File: config.mk
export PLATFORM = ihp-sg13g2
export DESIGN_NAME = bus_matrix
export DESIGN_NICKNAME = d
export VERILOG_FILES = /design/src/rtl/bus_matrix.sv
export SDC_FILE = /design/constraint.sdc
export NUM_CORES = 1
export LEC_CHECK = 0
export BUFFER_PORTS_ARGS = -buffer_cell sg13g2_buf_1
export CORE_AREA = 18 18 198 201
export CTS_CLUSTER_SIZE = 4
export DETAILED_ROUTE_END_ITERATION = 8
export DIE_AREA = 0 0 216 219
export GPL_TIMING_DRIVEN = 0
export PLACE_DENSITY = 0.65
export SLEW_MARGIN = 20
export SYNTH_ARGS = -nofsm -noshare
export SYNTH_HDL_FRONTEND = slang
export SYNTH_SLANG_ARGS = --single-unit
File: constraint.sdc
create_clock -name clk -period 1.5 [get_ports clk]
set_input_delay 0.15 -clock clk [delete_from_list [all_inputs] [get_ports clk]]
set_output_delay 0.15 -clock clk [all_outputs]
set_load 0.05 [all_outputs]
File: src/rtl/bus_matrix.sv
// bus_matrix
//   Parametrised shared-bus interconnect between NUM_MASTERS bus masters
//   (CPU/DMA) and NUM_SLAVES slaves (ROM/GPIO/peripherals). It contains:
//     - a registered round-robin arbiter with seamless owner handover
//     - a combinational master-to-slave mux driven by the current owner
//     - an address decoder that turns the top SEL_W address bits into chip selects
//     - a read-return mux from the selected slave back to all masters
//     - a registered decode-error responder (and, optionally, a stall timeout)
//
//   Optional feature macro: BUS_TIMEOUT_EN
//     defined   : an access stalled by its slave for TIMEOUT cycles is aborted
//                 with a one-cycle error response.
//     undefined : no timeout; a stalled slave holds the bus indefinitely.
//
//   Ports
//     clk        in   system clock
//     reset_     in   asynchronous reset, active high
//     m_req_     in   per-master bus request, active low
//     m_grnt_    out  per-master grant, active low, registered
//     m_addr     in   flattened master word addresses (master i at [i*ADDR_W +: ADDR_W])
//     m_as_      in   per-master address strobe, active low
//     m_rw       in   per-master direction, 1 = read
//     m_wr_data  in   flattened master write data
//     m_rd_data  out  read data returned to all masters
//     m_rdy_     out  ready returned to all masters, active low
//     s_addr     out  shared slave address
//     s_as_      out  shared slave strobe, active low
//     s_rw       out  shared slave direction
//     s_wr_data  out  shared slave write data
//     s_cs_      out  per-slave chip select, active low
//     s_rd_data  in   flattened slave read data
//     s_rdy_     in   per-slave ready, active low
//     bus_err    out  one-cycle error pulse (decode error or timeout)
//
//   Arbiter states
//     state | meaning
//     IDLE  | no owner, bus outputs at idle values
//     OWNED | owner_q holds the bus while its request stays low
module bus_matrix #(
  parameter int NUM_MASTERS = 4,
  parameter int NUM_SLAVES  = 8,
  parameter int ADDR_W      = 30,
  parameter int DATA_W      = 32,
  parameter int SEL_W       = 3,
  parameter int TIMEOUT     = 255
) (
  input  logic                          clk,
  input  logic                          reset_,
  input  logic [NUM_MASTERS-1:0]        m_req_,
  output logic [NUM_MASTERS-1:0]        m_grnt_,
  input  logic [NUM_MASTERS*ADDR_W-1:0] m_addr,
  input  logic [NUM_MASTERS-1:0]        m_as_,
  input  logic [NUM_MASTERS-1:0]        m_rw,
  input  logic [NUM_MASTERS*DATA_W-1:0] m_wr_data,
  output logic [DATA_W-1:0]             m_rd_data,
  output logic                          m_rdy_,
  output logic [ADDR_W-1:0]             s_addr,
  output logic                          s_as_,
  output logic                          s_rw,
  output logic [DATA_W-1:0]             s_wr_data,
  output logic [NUM_SLAVES-1:0]         s_cs_,
  input  logic [NUM_SLAVES*DATA_W-1:0]  s_rd_data,
  input  logic [NUM_SLAVES-1:0]         s_rdy_,
  output logic                          bus_err
);

  localparam int MIDX_W = (NUM_MASTERS > 1) ? $clog2(NUM_MASTERS) : 1;

  typedef enum logic {IDLE, OWNED} state_e;

  state_e                 state_q, state_d;
  logic [MIDX_W-1:0]      owner_q, owner_d;
  logic [MIDX_W-1:0]      ptr_q, ptr_d;
  logic [NUM_MASTERS-1:0] grnt_q, grnt_d;
  logic                   err_q, err_d;

  logic [MIDX_W-1:0]      scan_idx, cand;
  logic                   found;

  logic                   owner_valid;
  logic [SEL_W-1:0]       slv_idx;
  logic                   idx_mapped;
  logic                   cs_valid;
  logic [DATA_W-1:0]      sel_data;
  logic                   sel_rdy_;
  logic                   dec_trig;
  logic                   to_hit;

  // ---------------------------------------------------------------- arbiter
  always_ff @(posedge clk or posedge reset_) begin
    if (reset_) begin
      state_q <= IDLE;
      owner_q <= '0;
      ptr_q   <= '0;
      grnt_q  <= '0;
      err_q   <= 1'b0;
    end else begin
      state_q <= state_d;
      owner_q <= owner_d;
      ptr_q   <= ptr_d;
      grnt_q  <= grnt_d;
      err_q   <= err_d;
    end
  end

  // Re-arbitrate only when idle or when the owner has dropped its request,
  // so the next grant lands on the same edge the old one is released.
  always_comb begin
    state_d  = state_q;
    owner_d  = owner_q;
    ptr_d    = ptr_q;
    found    = 1'b0;
    cand     = '0;
    scan_idx = '0;
    if (state_q == IDLE || m_req_[owner_q]) begin
      for (int j = 0; j < NUM_MASTERS; j++) begin
        scan_idx = MIDX_W'((int'(ptr_q) + j) % NUM_MASTERS);
        if (!found && !m_req_[scan_idx]) begin
          found = 1'b1;
          cand  = scan_idx;
        end
      end
      if (found) begin
        state_d = OWNED;
        owner_d = cand;
        ptr_d   = (cand == MIDX_W'(NUM_MASTERS - 1)) ? '0 : cand + 1'b1;
      end else begin
        state_d = IDLE;
      end
    end
    grnt_d = '0;
    if (state_d == OWNED) grnt_d[owner_d] = 1'b1;
  end

  assign m_grnt_     = ~grnt_q;
  assign owner_valid = (state_q == OWNED);

  // ------------------------------------------------------------- master mux
  always_comb begin
    s_addr    = '0;
    s_as_     = 1'b1;
    s_rw      = 1'b1;
    s_wr_data = '0;
    if (owner_valid) begin
      for (int i = 0; i < NUM_MASTERS; i++) begin
        if (owner_q == MIDX_W'(i)) begin
          s_addr    = m_addr[i*ADDR_W +: ADDR_W];
          s_as_     = m_as_[i];
          s_rw      = m_rw[i];
          s_wr_data = m_wr_data[i*DATA_W +: DATA_W];
        end
      end
    end
  end

  // ---------------------------------------------------- decoder / read return
  assign slv_idx    = s_addr[ADDR_W-1 -: SEL_W];
  // Extra bit so NUM_SLAVES == 2**SEL_W compares correctly.
  assign idx_mapped = ({1'b0, slv_idx} < (SEL_W+1)'(NUM_SLAVES));
  assign cs_valid   = owner_valid && idx_mapped;

  // Chip select does not wait for the strobe; slaves qualify with s_as_.
  always_comb begin
    s_cs_    = '1;
    sel_data = '0;
    sel_rdy_ = 1'b1;
    for (int s = 0; s < NUM_SLAVES; s++) begin
      if (cs_valid && slv_idx == SEL_W'(s)) begin
        s_cs_[s] = 1'b0;
        sel_data = s_rd_data[s*DATA_W +: DATA_W];
        sel_rdy_ = s_rdy_[s];
      end
    end
  end

  always_comb begin
    m_rd_data = sel_data;
    m_rdy_    = sel_rdy_;
    if (err_q) begin
      m_rd_data = '0;
      m_rdy_    = 1'b0;
    end
  end

  assign bus_err  = err_q;
  assign dec_trig = owner_valid && !s_as_ && !idx_mapped;

  // Blocking a pulse right after one gives error/idle/error on a held strobe,
  // and merges a coincident timeout and decode error into one pulse.
  assign err_d = (dec_trig || to_hit) && !err_q;

  // ---------------------------------------------------------- stall timeout
`ifdef BUS_TIMEOUT_EN
  localparam int CNT_W = $clog2(TIMEOUT + 2);

  logic [CNT_W-1:0] cnt_q, cnt_d;
  logic             owner_chg;

  assign owner_chg = (state_d != state_q) || (owner_d != owner_q);
  assign to_hit    = (cnt_q == CNT_W'(TIMEOUT));

  always_comb begin
    cnt_d = cnt_q;
    if (to_hit || !m_rdy_ || s_as_ || owner_chg) begin
      cnt_d = '0;
    end else if (owner_valid && sel_rdy_) begin
      cnt_d = cnt_q + 1'b1;
    end
  end

  always_ff @(posedge clk or posedge reset_) begin
    if (reset_) cnt_q <= '0;
    else        cnt_q <= cnt_d;
  end
`else
  localparam int unused_timeout = TIMEOUT;

  assign to_hit = 1'b0;
`endif

endmodule

Word-level counts from Yosys, hierarchy flattened
Cells that the tools add are included.
{"block": "op_classes", "addsub": 4, "order_cmp": 7, "n_eq_ne": 11, "muxes": 75, "n_bitwise": 2, "reduce_logical": 22}
{"operator": "32-bit 2-to-1 mux", "count": 13}
{"operator": "30-bit 2-to-1 mux", "count": 5}
{"operator": "1-bit 2-to-1 mux", "count": 42}
{"operator": "2-bit by 3-bit < comparator with 1-bit output (second input constant)", "count": 6}
{"operator": "2-bit 2-to-1 mux", "count": 8}
{"operator": "3-bit == test (second input constant)", "count": 4}
{"operator": "1-bit logical AND", "count": 12}
{"operator": "1-bit binary-select mux with 2-bit select", "count": 5}
{"operator": "2-bit == test (second input constant)", "count": 3}
{"operator": "3-bit by 2-bit == test with 1-bit output (second input constant)", "count": 2}
{"operator": "1-bit zero test", "count": 6}
{"operator": "2-bit by 1-bit adder with 2-bit output (second input constant)", "count": 2}
{"operator": "2-bit adder (second input constant)", "count": 2}
{"operator": "4-bit 2-to-1 mux", "count": 1}
{"operator": "4-bit inverter", "count": 1}
{"operator": "3-bit by 1-bit == test with 1-bit output (second input constant)", "count": 1}
{"operator": "3-bit zero test", "count": 1}
{"operator": "1-bit demux with 2-bit select", "count": 1}
{"operator": "2-bit by 1-bit == test with 1-bit output (second input constant)", "count": 1}
{"operator": "2-bit by 1-bit greater-or-equal comparator with 1-bit output (second input constant)", "count": 1}
{"operator": "2-bit zero test", "count": 1}
{"operator": "2-bit AND reduction", "count": 1}
{"operator": "1-bit logical OR", "count": 1}
{"operator": "1-bit inverter", "count": 1}
{"block": "totals", "reg_bits": 9, "output_inout_bits": 110, "wordCells": 125}

Depth between registers and ports, before layout
Gate-level depths: netlist of run 1.
{"block": "logic_depth", "word_depth": 23, "depth_mapped": 10, "ltp_nobuf": 6}

Worst setup path after synthesis of run 1
OpenSTA, ideal clock, no wires.
{"block": "synth_timing", "kind": "reg-to-output", "startpoint": "register owner_q[0]", "endpoint": "output m_rd_data[27]", "arrival_time_ns": 1.422, "t_required_ns": 1.350, "setup_slack_ns": -0.072, "path_stages_with_launch": 9, "n_path_buf": 3, "path_cell_list": "dfrbpq_1 > buf_8 > mux4_1 > buf_8 > buf_16 > nand2_1 > inv_2 > nand2b_1 > nand4_1"}
{"block": "synth_between", "elab_chain_cells": 16}
{"element": "start, declared", "line": "72", "rtl": "logic [MIDX_W-1:0] owner_q, owner_d;"}
{"element": "start signal, assigned", "line": "99", "rtl": "owner_q <= owner_d;"}
{"element": "2-bit zero test", "line": "146", "rtl": "if (owner_q == MIDX_W'(i)) begin"}
{"element": "30-bit 2-to-1 mux (3 in series)", "line": "146"}
{"element": "30-bit 2-to-1 mux *", "line": "146"}
{"element": "30-bit 2-to-1 mux *", "line": "144", "rtl": "if (owner_valid) begin"}
{"element": "via s_addr[29]", "line": "57", "rtl": "output logic [ADDR_W-1:0] s_addr,"}
{"element": "3-bit zero test", "line": "168", "rtl": "if (cs_valid && slv_idx == SEL_W'(s)) begin"}
{"element": "1-bit logical AND", "line": "168"}
{"element": "32-bit 2-to-1 mux (7 in series)", "line": "168"}
{"element": "32-bit 2-to-1 mux *", "line": "168"}
{"element": "end, declared", "line": "55", "rtl": "output logic [DATA_W-1:0] m_rd_data,"}
Mark *: on every way through the listed nets, which the timed path passes. The rest lies on a longest branch.

Worst setup path in the final report of run 1
{"block": "layout_timing", "startpoint": "register owner_q[1]", "endpoint": "output m_rd_data[20]"}
{"block": "layout_between", "elab_chain_cells": 16}
{"element": "2-bit zero test", "line": "146"}
{"element": "30-bit 2-to-1 mux (3 in series)", "line": "146"}
{"element": "30-bit 2-to-1 mux *", "line": "146"}
{"element": "30-bit 2-to-1 mux *", "line": "144"}
{"element": "3-bit zero test", "line": "168"}
{"element": "1-bit logical AND", "line": "168"}
{"element": "32-bit 2-to-1 mux (7 in series)", "line": "168"}
{"element": "32-bit 2-to-1 mux *", "line": "168"}
Every way passes the cells marked *; elsewhere a longest branch is shown, timed or not.

==> results of run 1 <==
placed cells by master, fill, tap and decap left out, drive strengths merged:
cell | netlist | final
nor2 | 16 | 16
and4 | 1 | 1
nand2b | 34 | 34
nand4 | 7 | 7
o21ai | 10 | 10
or2 | 3 | 3
nor2b | 11 | 11
mux4 | 80 | 80
nand3b | 5 | 5
a221oi | 12 | 12
inv | 26 | 27
tielo | 1 | 1
a21oi | 13 | 13
a21o | 8 | 8
dfrbpq | 9 | 9
and2 | 71 | 71
a22oi | 57 | 57
and3 | 6 | 6
xor2 | 1 | 1
nor3 | 5 | 5
or3 | 2 | 2
buf | 64 | 819
nand3 | 27 | 27
nand2 | 19 | 19
mux2 | 49 | 49
state kept, by name, summed over array words and instances, names as in the netlist:
name,cells
owner_valid,1
owner_q,2
grnt_q,4
ptr_q,2
cells in the mapped netlist:
library cell	instances	area [um2]
a21o_1	8	101.6
dfrbpq_1	9	440.9
mux2_1	49	889.1
a21oi_2	1	14.52
nor2_2	6	65.32
tielo	1	7.258
nand2_2	1	10.89
nand2b_2	1	14.52
nand2b_1	33	299.4
nand4_1	7	76.20
xor2_1	1	14.52
inv_1	22	119.8
or2_1	3	27.22
o21ai_1	10	90.72
and4_1	1	14.52
nor2_1	10	72.58
buf_1	18	130.6
and3_1	6	76.20
nor3_2	2	32.66
buf_8	13	306.6
nand3b_1	5	63.50
a22oi_1	57	618.4
buf_4	10	145.2
buf_2	20	181.4
nand2_1	18	130.6
inv_2	4	29.03
or3_1	2	25.40
mux4_1	80	3048
nand3_1	27	244.9
nor2b_2	4	50.80
a221oi_1	12	174.2
nor3_1	3	27.22
and2_1	71	644.1
buf_16	3	136.1
nor2b_1	7	63.50
a21oi_1	12	108.9
timing repair:
item	4_1_cts	5_1_grt
hold buffers	0	0
gates resized for setup	328	78
endpoints found under the setup margin	105	93
setup buffers	52	25
pin swaps	44	48
critical path, stage by stage (launching register included):
cell and delay (ns):
dfrbpq_2 0.22, buf_2 0.10, mux4_1 0.26, buf_8 0.11
buf_16 0.07, buf_16 0.07, buf_16 0.07, buf_16 0.08
mux2_1 0.13, a22oi_1 0.15, nand3_1 0.15, buf_8 0.13
path summary, 6_finish.rpt:
| kind | endpoint | slack (ns) | cells after the start |
|---|---|---|---|
| min | ptr_q[1] | 0.25 | 2 |
| max | m_rd_data[20] | -0.31 | 11 |
| max reg2reg | grnt_q[1] | 0.11 | 9 |
| min in group clk | ptr_q[0] | 0.34 | 2 |
| max in group asynchronous | ptr_q[0] | 0.97 | 3 |
| min reg2reg | ptr_q[0] | 0.34 | 2 |
final cells by class:
cell class	count	area, um2	share of cell area
Timing Repair Buffer	760	7962	0.4720
Multi-Input combinational cell	437	7065	0.4188
Buffer	56	1145	0.06787
Sequential cell	9	444.5	0.02635
Inverter	26	168.7	0.01000
Clock buffer	3	70.76	0.004195
Tie cell	1	7.258	0.0004302
Clock inverter	1	5.443	0.0003227
where the power goes:
group / internal (mW) / total (mW) / switching, mW
combinational: 9.36 / 17.7 / 8.30
sequential: 0.462 / 0.504 / 0.0419
clock: 0.149 / 0.212 / 0.0619
total: 9.97 / 18.4 / 8.40
metal layers:
layer / share of wire / track usage
Metal3: 0.46 / 0.2384
Metal4: 0.060 / 0.008260
Metal2: 0.47 / 0.3395
Metal5: 0.0089 / 0.003910
kinds of logic after synthesis:
group / share of synthesized area
buffers and inverters: 0.1234
multiplexers: 0.4634
XOR/XNOR: 0.001708
AO/OA/AOI/OAI: 0.1304
other: 0.0008542
AND/OR/NAND/NOR: 0.2283
flip-flops: 0.05189
stage by stage:
stage / total power [mW] / hold WS [ns] / worst slack, ns
after global routing: 19.01 / 0.2560 / -0.3876
after CTS: 17.21 / 0.2499 / -0.3435
after detailed placement: 13.28 / 0.3315 / -1.138
after global placement: 12.79 / 0.3305 / -0.2674
after floorplan: 10.01 / 0.2995 / -0.03967
final: 18.38 / 0.2469 / -0.3104
==> impl_metrics.toml, run 1 <==
[floorplan]
die_area_um2 = 47300
die_y_um = 219
coreArea_um2 = 32570
start_util = 0.2609
rows = 48
io_pins = 636
dieWidth_um = 216
taps = 0

[sta]
fin_crit_ns = 1.810
setup_tns_ns = -8.587
drv_fanout = 0
maxSlewHeadroom = 0.8923
setup_viol = 39
fin_skew_ns = 0.001461
finalCritPeriodShare = 1.207
post-route-worst-setup-slack_ns = -0.3104
hold_viol = 0
worst_pin_slew_ns = 0.2700
rsz0062_at_grt = "yes"
timing.final.max_slew_violations = 0
max_freq_mhz = 552.4

[grt]
grt_pass1_vias = 7954
grt_max_degree = 9
grt_pass1_wl_um = 73450
grt_overflow = 0
grt_usage = 0.1445
antenna_found_initial = 0

[layout]
final_util = 0.5179
design_area_um2 = 16870
num_antenna_cells = 0
fill_cells = 1918
layout-drive-gt1-share = 0.1910
stdcell_count = 1293
layout.nets = 1820
area_growth_syn_to_layout_pct = 98.48

[placement]
routabilityCongestion = 0.7121
postPlaceCellArea_um2 = 13590
place.detailed.hpwl_um = 48190
dp_cells = 1222
io_buffers = 633

[power_and_ir_drop]
p_leak_nw = 1147
max-vdd-ir-drop_mv = 9.861
power.density_nw_per_um2 = 1090

[route]
via_per_inst = 6.073
routedWlPerCell_um = 42.42
route.layer.metal2.wl_um = 26010
antenna_left = 0
route.metal3.wl_um = 25080
drtIter0Drc = 592
drt_drc_violations_left = 0
drt-total-wl_um = 54850
dr_wl_metal4_um = 3265
vias = 7852
drtPass1Iterations = 5

[critical_path]
path_class = "flip-flop to primary output"
reg2reg_from = "owner_q[1]"
crit_start = "owner_q[1]"
endpoint_kind = "primary output"
crit_required_ns = 1.35
path_max_fanout = 8
worstPathArrival_ns = 1.66
start_kind = "flip-flop"

[clock_network]
htreeDepth = 1
cts-buffers-inserted = 3
path_clk_slew_ns = 0.02
cts_sinks = 9
cts.path.max_buffers = 2
tritoncts = "built"
insertion_delay_ns = 0.12
clockRootBuffer = "buf_8"

[run_status]
outcome = "finished, violations left"
violations = "negative setup slack"

[yosys]
netlist_instances = 537
synth_cell_type_count = 36
yosysSeqAreaShare = 0.05189
netlist_area_um2 = 8499
yosysWarnings = 1
yosys_register_bits = 9
syn_nets = 1063
avgSynthCellArea_um2 = 15.83

[worst_hold_path]
hold_path.class = "primary input to asynchronous set/reset pin"

[job]
maxCapViolCount = 0
No activity file was read; power rests on OpenSTA's default activity.
==> run 2, diff against run 1 <==
Settings changed: ABC_AREA set to 1, CORE_AREA 18 18 198 201 to 18 18 201 204, DIE_AREA 0 0 216 219 to 0 0 219 222, PLACE_DENSITY 0.65 to 0.56.
==> run 2 against run 1 <==
  * The flow still finishes with violations (negative setup slack)
  * Worst hold slack got worse by 0.00062 ns
  * Non-clock buffer count rose by 12
  * Area after synthesis fell by 25%
  * Sequential share of layout area rose by 0.17 points
  * Utilization fell by 3.7 points
  * Clock skew barely moved
  * Flip-flop and latch count did not move
  * Via count rose by 11%
  * Setup slack got worse by 0.087 ns
  * Die area rose by 2.8%
  * First-iteration DRC count rose by 15%
  * Count of clock-buffer cells in the layout did not move
  * Critical path type unchanged
  * Critical endpoint unchanged
==> impl_metrics.toml, run 2 <==
[layout]
area_growth_syn_to_layout_pct = 148.4
fill_cells = 2054
num_antenna_cells = 0
top_regs = "grnt_q: 4 flops, owner_q: 2 flops, ptr_q: 2 flops"
final_common_cell = "buf_1"
stdcell_count = 1356
regArea_um2 = 446.3
layout-drive-gt1-share = 0.2507
largest-register = "grnt_q"
multi_input_area_um2 = 5191
final_util = 0.4811
largest_reg_flops = 4
layout.nets = 1883
layout_common_cells = "buf_1, a22oi_1, buf_8"

[route]
routedWlPerCell_um = 41.35
route.layer.metal2.wl_um = 26400
route.metal3.wl_um = 24260
antenna_left = 0
dr_wl_metal4_um = 4952
via_per_inst = 6.410
drtPass1Iterations = 4
drt-total-wl_um = 56070
vias = 8692
drtIter0Drc = 683
drt_drc_violations_left = 0

[critical_path]
crit_start = "owner_q[0]"
path_max_fanout = 8
endpoint_kind = "primary output"
reg2reg_slack_ns = 0.09
r2r_cells = 12
crit_required_ns = 1.35
path_class = "flip-flop to primary output"
start_kind = "flip-flop"
worstPathArrival_ns = 1.75
reg2reg_from = "ptr_q[0]"
timing.rr.end = "grnt_q[1]"
critPathCapture = "m_rd_data[20]"

[grt]
grt_overflow = 0
grt_max_degree = 9
antenna_found_initial = 0
grt_usage = 0.1399
grt_pass1_vias = 8345
grt_pass1_wl_um = 73260

[clock_network]
tritoncts = "built"
cts-buffers-inserted = 3
clockRootBuffer = "buf_8"
htreeDepth = 1
insertion_delay_ns = 0.12
path_clk_slew_ns = 0.02
ctsHoldBuffers = 0
cts.path.max_buffers = 2
cts_sinks = 9

[sta]
finalCritPeriodShare = 1.265
post-route-worst-setup-slack_ns = -0.3972
rsz0062_at_grt = "yes"
fin_worst_hold_slack_ns = 0.2463
fin_skew_ns = 0.001403
fin_crit_ns = 1.897
maxSlewHeadroom = 0.8946
worst_pin_slew_ns = 0.2642
setup_viol = 35
timing.final.max_slew_violations = 0
max_freq_mhz = 527.1
drv_fanout = 0
hold_viol = 0

[placement]
place.detailed.hpwl_um = 47880
dp_slack_ns = -1.041
dp_cells = 1282
io_buffers = 634
routabilityCongestion = 0.7510

[floorplan]
die_area_um2 = 48620
taps = 0
start_util = 0.1936
rows = 48
dieWidth_um = 219
io_pins = 636
coreArea_um2 = 33090
die_y_um = 222

[yosys]
yosys.area.top_type_share = 0.3916
yosysWarnings = 1
synth_top_area_cell = "a22oi_1"
ys_area_um2 = 6400
yosys_most_used_dff = "dfrbpq_1"
yosysSeqAreaShare = 0.06889
synth_cell_type_count = 29
netlist_area_um2 = 6408
avgSynthCellArea_um2 = 10.92
netlist_instances = 587
synth.most_common_cell = "a22oi_1"
syn_nets = 1113
synth.area.top_cells = "a22oi_1, a21oi_1, dfrbpq_1"
synth_commonest_cells = "a22oi_1, a21oi_1, nand2_1, nor2b_1, buf_1"
yosys_register_bits = 9

[run_status]
violations = "negative setup slack"
outcome = "finished, violations left"

[job]
maxCapViolCount = 0

[worst_hold_path]
hold_path.class = "primary input to asynchronous set/reset pin"
-- run 2: through the flow --
| stage | setup TNS (ns) | cell area (um2) |
|---|---|---|
| 2_1_floorplan | -9.763 | 6461 |
| 3_3_place_gp | -9.557 | 11060 |
| 3_5_place_dp | -60.15 | 11510 |
| 4_1_cts | -16.53 | 14250 |
| 5_1_grt | -16.06 | 15920 |
| 6_report | -11.08 | 15920 |
-- run 2: cells by family (layout without fill, tap and decap cells) --
logic type | after synthesis | count (layout) | share of synthesized area
buf+inv | 93 | 862 | 0.1724
simple gates | 173 | 173 | 0.2492
other cells | 1 | 1 | 0.001134
compound gates | 309 | 309 | 0.5039
flops | 9 | 9 | 0.06889
xor+xnor | 2 | 2 | 0.004536
-- run 2: timing repair --
item,4_1_cts,5_1_grt
resized for setup,406,198
pin swaps,58,68
setup endpoints to repair,111,108
endpoints found under the hold margin,0,0
setup buffers,56,22
-- run 2: metal layers --
layer	track usage	part of all wire	vias up
Metal5	0.004067	0.0081	-
Metal3	0.2187	0.43	570
Metal2	0.3327	0.47	4218
Metal1	-	-	3867
Metal4	0.01894	0.088	37
-- run 2: worst max-delay path, stage by stage, from the launching register on --
cell      delay (ns)
dfrbpq_2        0.22
buf_16          0.09
buf_1           0.07
nand2_2         0.07
o21ai_1         0.13
nor2_2          0.11
buf_1           0.10
nand3_1         0.09
inv_4           0.04
buf_8           0.08
buf_16          0.07
buf_16          0.07
buf_16          0.07
a22oi_1         0.10
nand4_1         0.15
buf_4           0.15
-- run 2: worst min-delay path by stage --
stage          cells after the start  slack, ns     start        to
6_report                           2       0.25    reset_  ptr_q[0]
5_1_grt                            2       0.26    reset_  ptr_q[0]
4_1_cts                            2       0.25    reset_  ptr_q[0]
3_5_place_dp                       2       0.35  ptr_q[1]  ptr_q[1]
3_3_place_gp                       2       0.34  ptr_q[1]  ptr_q[1]
2_1_floorplan                      2       0.30  ptr_q[1]  ptr_q[1]
-- run 2: final cells by class --
type	instances	share of cell area
timing repair buffer	770	0.5426
multi-input combinational	484	0.3260
buffer	58	0.08160
sequential	9	0.02803
inverter	30	0.01652
clock buffer	3	0.004444
tie	1	0.0004558
clock inverter	1	0.0003419
Power of run 2 is not shown: default switching activity piles up to over one toggle a cycle in this logic, so the estimate is an artifact.
==> run 3, diff against run 2 <==
Settings changed: PLACE_DENSITY 0.56 to 0.63.
==> run 3 against run 2 <==
  * The run still ends with negative setup slack unresolved
  * Cell count rose by 0.96%
  * Flip-flop and latch count did not move
  * Sequential share of layout area fell by 0.064 points
  * Count of clock-buffer cells in the layout did not move
  * Largest cell class unchanged
  * Maximum frequency fell by 0.76%
  * First-iteration DRC count rose by 9.2%
  * Utilization rose by 0.93 points
  * Routed wire length fell by 0.34%
  * Critical path type unchanged
  * Clock skew barely moved
  * Worst hold slack got worse by 0.0063 ns
  * Global-route usage fell by 0.25 points
  * Critical endpoint is now m_rd_data[28]
==> impl_metrics.toml, run 3 (synthesis gave the netlist of run 2 again) <==
[grt]
antenna_found_initial = 0
grt_pass1_wl_um = 72820
grt_overflow = 0
grt_max_degree = 9
grt_usage = 0.1374
grt_pass1_vias = 8427

[worst_hold_path]
hold_path.class = "primary input to asynchronous set/reset pin"

[route]
vias = 8912
drt-total-wl_um = 55880
drtPass1Iterations = 4
routedWlPerCell_um = 40.81
via_per_inst = 6.510
antenna_left = 0
drtIter0Drc = 746
drt_drc_violations_left = 0

[sta]
setup_viol = 36
drv_fanout = 0
timing.final.max_slew_violations = 0
post-route-worst-setup-slack_ns = -0.4118
max_freq_mhz = 523.1
rsz0062_at_grt = "yes"
fin_skew_ns = 0.001009
fin_worst_hold_slack_ns = 0.2399
finalCritPeriodShare = 1.275
fin_crit_ns = 1.912
hold_viol = 0
maxSlewHeadroom = 0.8887
worst_pin_slew_ns = 0.2791

[floorplan]
die_area_um2 = 48620
coreArea_um2 = 33090
io_pins = 636
rows = 48
dieWidth_um = 219
die_y_um = 222
start_util = 0.1936
taps = 0

[layout]
largest-register = "grnt_q"
multi_input_area_um2 = 5276
final_util = 0.4904
layout_common_cells = "buf_1, a22oi_1, buf_8"
layout-drive-gt1-share = 0.2586
num_antenna_cells = 0
layout.nets = 1896
top_regs = "grnt_q: 4 flops, owner_q: 2 flops, ptr_q: 2 flops"
fill_cells = 1957
largest_reg_flops = 4
area_growth_syn_to_layout_pct = 153.3
regArea_um2 = 444.5
final_common_cell = "buf_1"

[critical_path]
path_max_fanout = 7
reg2reg_slack_ns = 0.09
endpoint_kind = "primary output"
path_class = "flip-flop to primary output"
cpPeakStageDelay_ns = 0.21
crit_required_ns = 1.35
path_buf_inv = 8
slowest_stage = "dfrbpq_2"
critPathTopFamily = "simple AND/OR/NAND/NOR gates"
worstPathArrival_ns = 1.76
start_kind = "flip-flop"
path_cells = "nor2_2, buf_8, buf_16, nand2_2, nand2_2, nor2_2, nor2b_2, nor2_2, nand2_2, inv_4, buf_8, buf_16, buf_16, buf_8, a22oi_1, nand4_1, buf_4"

[clock_network]
cts.path.max_buffers = 2
tritoncts = "built"
htreeDepth = 1
cts-buffers-inserted = 3
insertion_delay_ns = 0.12
path_clk_slew_ns = 0.02
cts_sinks = 9
clockRootBuffer = "buf_8"

[placement]
io_buffers = 634
routabilityCongestion = 0.6947
place.detailed.hpwl_um = 45600
dp_slack_ns = -1.123

[job]
maxCapViolCount = 0

[run_status]
outcome = "finished, violations left"
violations = "negative setup slack"
-- run 3: stage by stage --
stage	setup TNS, ns	cells	area (um2)
after floorplan	-9.763	587	6461
after global placement	-10.21	1221	11060
after detailed placement	-59.12	1282	11510
after CTS	-13.94	1356	14960
after global routing	-16.85	1369	16230
final	-11.36	1369	16230
-- run 3: layout make-up --
type / count / share of cell area
Inverter: 30 / 0.01811
Buffer: 57 / 0.07591
Clock inverter: 1 / 0.0003354
Sequential cell: 9 / 0.02739
Timing Repair Buffer: 784 / 0.5484
Tie cell: 1 / 0.0004472
Multi-Input combinational cell: 484 / 0.3251
Clock buffer: 3 / 0.004360
-- run 3: worst reg2reg max path, stage by stage, from the launching register on --
cell and delay (ns):
dfrbpq_1 0.21, buf_16 0.09, buf_4 0.11, inv_4 0.04, nand2_1 0.04, nand3_1 0.10
o21ai_1 0.06, buf_2 0.12, nor2_2 0.05, o21ai_1 0.13, nand3_1 0.17, buf_1 0.11
inv_1 0.03, a21oi_1 0.03
-- run 3: repair_timing --
action | in CTS | in global routing
pin swaps | 68 | 60
gates cloned | 0 | 0
setup buffers | 82 | 24
hold buffers | 0 | 0
resized for setup | 493 | 137
setup endpoints to repair | 112 | 109
-- run 3: worst paths after layout --
kind,startpoint,to,cells past startpoint
max in group asynchronous,reset_,owner_valid,3
worst min-delay path,reset_,ptr_q[1],2
worst min register to register,ptr_q[1],ptr_q[1],2
min in group clk,ptr_q[1],ptr_q[1],2
worst max-delay path,owner_q[0],m_rd_data[28],17
worst max register to register,ptr_q[0],ptr_q[0],13
-- run 3: metal layers --
layer	part of all wire	GRT usage	vias up	routed length, um
Metal5	0.0086	0.002569	-	482
Metal4	0.11	0.01728	45	5923
Metal3	0.43	0.2157	794	24060
Metal2	0.45	0.3289	4184	25410
Metal1	-	-	3889	-
Power of run 3 is left out for the same reason.
